==> src/rtl/wb_regfile_pkg.sv <==
// Shared pipeline package: default datapath widths and the hard-wired zero register.
package wb_regfile_pkg;

    localparam int unsigned DEF_DATA_W = 32;
    localparam int unsigned DEF_ADDR_W = 5;

    // Architectural register that always reads zero and ignores writes.
    localparam int unsigned REG_ZERO = 0;

endpackage

==> src/rtl/wb_regfile_if.sv <==
// Writeback/decode bus between the MEM/WB stage, the decode stage and the register file.
interface wb_regfile_if #(
    parameter int unsigned DATA_W = wb_regfile_pkg::DEF_DATA_W,
    parameter int unsigned ADDR_W = wb_regfile_pkg::DEF_ADDR_W
);

    logic              RFWEW;
    logic              MtoRFSelW;
    logic [DATA_W-1:0] DMOutW;
    logic [DATA_W-1:0] ALUOutW;
    logic [ADDR_W-1:0] rtdW;
    logic [ADDR_W-1:0] rsD;
    logic [ADDR_W-1:0] rtD;
    logic [DATA_W-1:0] RD1D;
    logic [DATA_W-1:0] RD2D;
    logic [DATA_W-1:0] ResultW;

    // Pipeline side: drives writeback and read addresses, consumes read data.
    modport master (
        output RFWEW, MtoRFSelW, DMOutW, ALUOutW, rtdW, rsD, rtD,
        input  RD1D, RD2D, ResultW
    );

    // Register-file side.
    modport slave (
        input  RFWEW, MtoRFSelW, DMOutW, ALUOutW, rtdW, rsD, rtD,
        output RD1D, RD2D, ResultW
    );

endinterface

==> src/rtl/wb_regfile_rf_core.sv <==
// rf_core: 2-read/1-write register array with asynchronous clear and a read-only zero register.
module rf_core
    import wb_regfile_pkg::*;
#(
    parameter int unsigned DATA_W = DEF_DATA_W,
    parameter int unsigned ADDR_W = DEF_ADDR_W
) (
    input  logic              clk_i,
    input  logic              rst_i,
    input  logic              we_i,
    input  logic [ADDR_W-1:0] waddr_i,
    input  logic [DATA_W-1:0] wdata_i,
    input  logic [ADDR_W-1:0] raddr1_i,
    input  logic [ADDR_W-1:0] raddr2_i,
    output logic [DATA_W-1:0] rdata1_o,
    output logic [DATA_W-1:0] rdata2_o
);

    localparam int unsigned NumRegs = 2 ** ADDR_W;

    logic [DATA_W-1:0] mem_q [NumRegs];

    // Storage: reset clears everything at once; address zero is never written.
    always_ff @(posedge clk_i or posedge rst_i) begin
        if (rst_i) begin
            for (int i = 0; i < NumRegs; i++) begin
                mem_q[i] <= '0;
            end
        end else if (we_i && (waddr_i != ADDR_W'(REG_ZERO))) begin
            mem_q[waddr_i] <= wdata_i;
        end
    end

    // Combinational read ports; address zero is forced to zero.
    always_comb begin
        rdata1_o = (raddr1_i == ADDR_W'(REG_ZERO)) ? '0 : mem_q[raddr1_i];
        rdata2_o = (raddr2_i == ADDR_W'(REG_ZERO)) ? '0 : mem_q[raddr2_i];
    end

endmodule

==> src/rtl/wb_regfile.sv <==
// wb_regfile: writeback result mux plus register file.
// Optional macro WB_RF_BYPASS_EN forwards the writeback result to a matching read port in the
// same cycle; without it the reads return stored values only.
module wb_regfile
    import wb_regfile_pkg::*;
#(
    parameter int unsigned DATA_W = DEF_DATA_W,
    parameter int unsigned ADDR_W = DEF_ADDR_W
) (
    input  logic         CLK,
    input  logic         RST,
    wb_regfile_if.slave  bus
);

    logic [DATA_W-1:0] result;
    logic [DATA_W-1:0] core_rd1;
    logic [DATA_W-1:0] core_rd2;

    // Writeback result select: memory data or ALU result.
    always_comb begin
        result = bus.MtoRFSelW ? bus.DMOutW : bus.ALUOutW;
    end

    rf_core #(
        .DATA_W (DATA_W),
        .ADDR_W (ADDR_W)
    ) u_rf_core (
        .clk_i    (CLK),
        .rst_i    (RST),
        .we_i     (bus.RFWEW),
        .waddr_i  (bus.rtdW),
        .wdata_i  (result),
        .raddr1_i (bus.rsD),
        .raddr2_i (bus.rtD),
        .rdata1_o (core_rd1),
        .rdata2_o (core_rd2)
    );

`ifdef WB_RF_BYPASS_EN
    logic fwd_valid;

    // Write-through forwarding; suppressed in reset so reads stay zero.
    always_comb begin
        fwd_valid = !RST && bus.RFWEW && (bus.rtdW != ADDR_W'(REG_ZERO));
        bus.RD1D  = (fwd_valid && (bus.rtdW == bus.rsD)) ? result : core_rd1;
        bus.RD2D  = (fwd_valid && (bus.rtdW == bus.rtD)) ? result : core_rd2;
    end
`else
    // Stored values only; hazards are resolved by the hazard unit.
    always_comb begin
        bus.RD1D = core_rd1;
        bus.RD2D = core_rd2;
    end
`endif

    // Expose the selected writeback value.
    always_comb begin
        bus.ResultW = result;
    end

endmodule

==> src/flat_wrapper.sv <==
// flat-port wrapper written by rule: the top's interface ports become plain ports
module wb_regfile_flat import wb_regfile_pkg::*;
#(
    parameter int unsigned DATA_W = DEF_DATA_W,
    parameter int unsigned ADDR_W = DEF_ADDR_W
)
  (CLK, RST, bus_RFWEW, bus_MtoRFSelW, bus_DMOutW, bus_ALUOutW, bus_rtdW, bus_rsD, bus_rtD, bus_RD1D, bus_RD2D, bus_ResultW);
  wb_regfile_if #(.DATA_W(DATA_W), .ADDR_W(ADDR_W)) bus_i ();
  input  logic CLK;
  input  logic RST;
  input wire logic [$bits(bus_i.RFWEW)-1:0] bus_RFWEW;
  input wire logic [$bits(bus_i.MtoRFSelW)-1:0] bus_MtoRFSelW;
  input wire logic [$bits(bus_i.DMOutW)-1:0] bus_DMOutW;
  input wire logic [$bits(bus_i.ALUOutW)-1:0] bus_ALUOutW;
  input wire logic [$bits(bus_i.rtdW)-1:0] bus_rtdW;
  input wire logic [$bits(bus_i.rsD)-1:0] bus_rsD;
  input wire logic [$bits(bus_i.rtD)-1:0] bus_rtD;
  output wire logic [$bits(bus_i.RD1D)-1:0] bus_RD1D;
  output wire logic [$bits(bus_i.RD2D)-1:0] bus_RD2D;
  output wire logic [$bits(bus_i.ResultW)-1:0] bus_ResultW;
  assign bus_i.RFWEW = bus_RFWEW;
  assign bus_i.MtoRFSelW = bus_MtoRFSelW;
  assign bus_i.DMOutW = bus_DMOutW;
  assign bus_i.ALUOutW = bus_ALUOutW;
  assign bus_i.rtdW = bus_rtdW;
  assign bus_i.rsD = bus_rsD;
  assign bus_i.rtD = bus_rtD;
  assign bus_RD1D = bus_i.RD1D;
  assign bus_RD2D = bus_i.RD2D;
  assign bus_ResultW = bus_i.ResultW;
  wb_regfile #(.DATA_W(DATA_W), .ADDR_W(ADDR_W)) u_core (.CLK(CLK), .RST(RST), .bus(bus_i));
endmodule
==> config.mk <==
export PLATFORM = ihp-sg13g2
export DESIGN_NAME = wb_regfile_flat
export DESIGN_NICKNAME = d
export VERILOG_FILES = /design/src/rtl/wb_regfile_pkg.sv /design/src/rtl/wb_regfile_if.sv /design/src/rtl/wb_regfile_rf_core.sv /design/src/rtl/wb_regfile.sv /design/src/flat_wrapper.sv
export SDC_FILE = /design/constraint.sdc
export NUM_CORES = 2
export LEC_CHECK = 0
export ABC_CLOCK_PERIOD_IN_PS = 29700
export BUFFER_PORTS_ARGS = -buffer_cell sg13g2_buf_2
export CAP_MARGIN = 20
export CORE_ASPECT_RATIO = 1.2
export CORE_UTILIZATION = 65
export DETAILED_ROUTE_END_ITERATION = 6
export PLACE_DENSITY_LB_ADDON = 0.2
export SLEW_MARGIN = 20
export SYNTH_ARGS = -nofsm -noshare
export SYNTH_HDL_FRONTEND = slang
export SYNTH_SLANG_ARGS = --single-unit
==> constraint.sdc <==
create_clock -name CLK -period 29.7 [get_ports CLK]
set_clock_uncertainty 0.2 [all_clocks]
set_input_delay 1.485 -clock CLK [delete_from_list [all_inputs] [get_ports CLK]]
set_output_delay 1.485 -clock CLK [all_outputs]
set_load 0.01 [all_outputs]
Yosys cells after proc, flatten, opt, wreduce, memory -nomap -nowiden --
Index checks and enable logic that the tools add are counted.
Operators by class: magnitude comparators 4, bitwise logic cells 3, reduce and logical (&&, ||, !) cells 5, multiplexer cells 12
Operators with widths (number):
- $bwmux 1024 | 1
- $bmux 32 s5 | 2
- $mux 32 | 8
- $demux 32 s5 | 1
- $ge 6x6->1 const B | 3
- $not 5->6 | 3
- $logic_not 5->1 | 2
- $lt 6x1->1 const B | 1
- $reduce_bool 5->1 | 1
- $logic_and 1x1->1 | 2
Storage, ports and cells: output and inout port bits 96, flip-flop bits (word level) 1024

Longest topological paths before layout --
word-level depth 6, mapped depth 9, depth with buffers taken out 5

Modules after synthesis --
Synthesis repeated with hierarchy kept, for this count alone.
Second synthesis, totals: cell total of the unflattened synthesis 3699, area, all modules 103115.4 µm²
By module, submodules not included:
- rf_core | times used 1, cells each 3663, area an instance 102349.7 µm²
- wb_regfile | times used 1, cells each 36, area an instance 765.7 µm²

Worst setup path after synthesis --
OpenSTA, ideal clock, no wires.
kind input-to-output, start point in bus_rsD[0], end point out bus_RD1D[12], slack 25.638 ns, path buffers 3, cell stages on the path 6, arrival 2.377 ns, cell sequence buf_2 > buf_8 > buf_4 > mux4_1 > mux2_1 > mux4_1
Between the ends: longest elaborated chain between the ends 5, elaborated cells between the ends (all ways) 6, those cells by class mux: 4; bitwise: 1; reduce/logical: 1
Ends and longest elaborated chain:
- from (decl) | line flat_wrapper.sv:16 | input wire logic [$bits(bus_i.rsD)-1:0] bus_rsD;
- $not 5->6 (implied by the code) | line wb_regfile_rf_core.sv:36 | rdata1_o = (raddr1_i == ADDR_W'(REG_ZERO)) ? '0 : mem_q[raddr1_i];
- $bmux 32 s5 | line wb_regfile_rf_core.sv:36
- $mux 32 (implied by the code) (2 in a row) | line wb_regfile_rf_core.sv:36
- $mux 32 (*) | line wb_regfile_rf_core.sv:36
- to (decl) | line flat_wrapper.sv:18 | output wire logic [$bits(bus_i.RD1D)-1:0] bus_RD1D;
Every way passes the cells marked *; elsewhere a longest branch is shown, timed or not. The select of a mux whose other input is x is not followed.

Worst setup path in the final report --
start point in bus_rsD[0], end point out bus_RD1D[19]
The elaborated chain is that of the path after synthesis.

==> results.yml <==
yosys:
  syn_area_um2: 100000
  synth_mux_area_share_pct: 21.68
  synth-xor-area-share_pct: 0
  ys_seq_area_share_pct: 48.58
  synth_comb_area_leader: "multiplexers"
  synthSimpleGateAreaFrac_pct: 9.478
  synth_compound_area_share_pct: 11.65
  synthDistinctLibCells: 33
  ys.flop_type: "dfrbpq_1"
  synth_seq_cells: 992
  syn-num-nets: 4846
  yosys_warnings: 1
  avgSynthCellArea_um2: 21.00
  netlist_instances: 4763
clocking:
  cts-root-buf: "buf_16"
  cts_resized: 0
  cts.sinks: 992
  cts_made_buffers: 173
  clockBufferDepth: 4
  path_clk_slew_ps: 20
  cts_tree: "built"
  htreeDepth: 5
  clock_latency_ps: 410
  cts_setup_buffers: 0
  holdBufCountCts: 0
sta:
  hold_slack_ps: 98.63
  period_minus_slack_ps: 6326
  finalMaxSlewViolations: 0
  slew_headroom_pct: 53.41
  rsz0062_at_grt: "false"
  max_freq_ghz: 0.1581
  fin_tns_setup_ps: 0
  drv_fanout: 1
  setup_viol: 0
  worst_pin_slew_ps: 1168
  setup_ws_ps: 23370
  finalCritPeriodShare_pct: 21.30
  final-hold-violation-count: 0
placement:
  dp_cells: 5232
  io_buffers: 178
  dp_slack_ps: 23430
  routabilityCongestion: 0.4989
  hpwlAfterDp_um: 179500
pwr:
  ir_worst_vdd_mv: 0.7209
  power.density_nw_per_um2: 39.60
  leakagePower_nw: 3643
  total_power_mw: 4.257
final_layout:
  layoutNonFillerInstCount: 5409
  multiInputGateArea_um2: 42830
  syn2layout_area_growth_pct: 7.466
  fillCellCount: 6428
  top_register: "u_core.u_rf_core.mem_q"
  drive_above_1_share_pct: 6.730
  antenna_cells: 0
  largest_register_ffs: 992
  nNetsFinal: 5490
  top_regs: "u_core.u_rf_core.mem_q (992)"
  ff_latch_area_um2: 48600
global_route:
  top_usage_layer: "Metal2"
  grt_pass1_wl_um: 347300
  grt_pass1_vias: 41865
  track_usage_pct: 16.58
  metal4_usage_pct: 1.205
  grtUsagemetal3_pct: 26.06
  gr-usage-metal2_pct: 40.43
  grt_max_degree: 17
  gr-total-overflow: 0
  grt_antenna_before_repair: 0
critical_path:
  required_ps: 28010
  cp-start-kind: "input port"
  critPathSlowestCell: "buf_1"
  r2r-start: "u_core.u_rf_core.mem_q[728]"
  crit_path_frequent_cell: "buf_1"
  slowest_delay_ps: 360
  critPathKind: "input port to output port"
  critPathMaxFanout: 8
  cp-end-kind: "output port"
  path_cells: "buf_2 > buf_1 > buf_1 > buf_1 > buf_1 > buf_1 > buf_1 > buf_1 > buf_1 > mux4_1 > nand2_1 > o21ai_1 > a22oi_1 > nand2_1 > buf_2"
  critPathLaunch: "bus_rsD[0]"
  crit_arrival_ps: 4640
route:
  drtAntennaViolNets: 0
  drt_iter0_drc: 3783
  detail_route.wirelength_um: 239000
  post_drt_via_cell_ratio: 8.004
  routedWlPerCell_um: 44.19
  drtPass1Iterations: 5
  post-route-drc-count: 0
  vias: 43296
run:
  maxCapViolations: 0
hold_path:
  worstHoldStart: "u_core.u_rf_core.mem_q[502]"
  min_path_type: "flop to flop"
die:
  io_pins: 179
  fp.dieH_um: 464.7
  dieArea_um2: 182700
  coreArea_um2: 152700
  initial_utilization_pct: 65.49
  die_x_um: 393.1
  rows: 113
  n_tap_cell: 0
run_status:
  status: "finished, violations left"
  violations: "fanout limit"
==> synth_stat cells, types with 7 or more instances <==
| cell | count | share of area, % |
|---|---|---|
| nand2_1 | 271 | 2.0 |
| o21ai_1 | 218 | 2.0 |
| buf_4 | 220 | 3.2 |
| a22oi_1 | 105 | 1.1 |
| a221oi_1 | 30 | 0.44 |
| or2_1 | 13 | 0.12 |
| buf_1 | 18 | 0.13 |
| and2_1 | 7 | 0.063 |
| buf_8 | 133 | 3.1 |
| nand2b_1 | 18 | 0.16 |
| dfrbpq_1 | 992 | 49 |
| nor2b_1 | 48 | 0.44 |
| mux2_1 | 160 | 2.9 |
| nor2_1 | 884 | 6.4 |
| a21oi_1 | 886 | 8.0 |
| buf_2 | 181 | 1.6 |
| inv_1 | 50 | 0.27 |
| mux4_1 | 493 | 19 |
==> metrics by stage <==
step	cell area [um2]	util, %
6_report	107500	70.38
5_1_grt	107500	70.38
4_1_cts	107500	70.38
3_5_place_dp	99470	65.12
3_3_place_gp	99470	65.12
2_1_floorplan	100000	-
==> cells in the final DEF, fill, tap and decap left out <==
cell,netlist,routed
nor2_2,1,1
o21ai_1,218,218
nand3b_1,4,4
or2_1,13,13
inv_2,1,1
a21oi_1,886,886
nor4_2,3,3
nor3_1,2,2
nand2b_2,1,1
mux2_1,160,160
nand3_1,3,3
a21o_1,5,5
nor2b_1,48,48
a22oi_1,105,105
nor2_1,884,884
a221oi_1,30,30
nor4_1,5,5
nand2b_1,18,18
or4_1,1,1
mux4_1,493,493
and3_1,1,1
buf_16,5,177
nand2_1,271,271
dfrbpq_1,992,992
inv_1,50,50
buf_2,181,178
nor2b_2,2,2
and2_1,7,7
nand2_2,1,1
buf_1,18,848
or3_1,1,1
==> where the power goes <==
part           internal, mW  switching, mW
Combinational         0.313          0.281
Clock                 0.867          0.426
Sequential             2.20          0.168
Total                  3.38          0.875
==> worst max-delay path: cells and delay by family <==
family | cells | cell delay [ps]
buf+inv | 10 | 2410
mux | 1 | 330
simple gates | 2 | 220
compound gates | 2 | 180
==> cell families (layout without fill, tap and decap cells) <==
logic type | Yosys count | after routing
buffers and inverters | 608 | 1254
AO/OA/AOI/OAI | 1244 | 1244
multiplexers | 653 | 653
AND/OR/NAND/NOR | 1266 | 1266
flip-flops | 992 | 992
==> path summary, 6_finish.rpt <==
| kind | endpoint | slack (ps) | cells past startpoint |
|---|---|---|---|
| worst max-delay path | bus_RD1D[19] | 23370 | 15 |
| worst min-delay path | u_core.u_rf_core.mem_q[502] | 100 | 2 |
| worst max register to register | u_core.u_rf_core.mem_q[728] | 28960 | 2 |
| worst min register to register | u_core.u_rf_core.mem_q[502] | 100 | 2 |
| max in group asynchronous | u_core.u_rf_core.mem_q[712] | 25800 | 11 |
| min in group asynchronous | u_core.u_rf_core.mem_q[35] | 1330 | 3 |
==> area by class of cell <==
type | count | area share [%]
multi-input cells | 3163 | 39.84
repair buffers | 1026 | 7.227
inverters | 51 | 0.2599
flip-flops and latches | 992 | 45.21
clock buffers | 177 | 7.469
==> routing by layer <==
layer / wire length, um / share of wire, % / up-vias
Metal2: 116700 / 49 / 21530
Metal5: 555 / 0.23 / -
Metal4: 16220 / 6.8 / 38
Metal1: - / - / 19763
Metal3: 105500 / 44 / 1965
(Power assumes the default switching activity.)
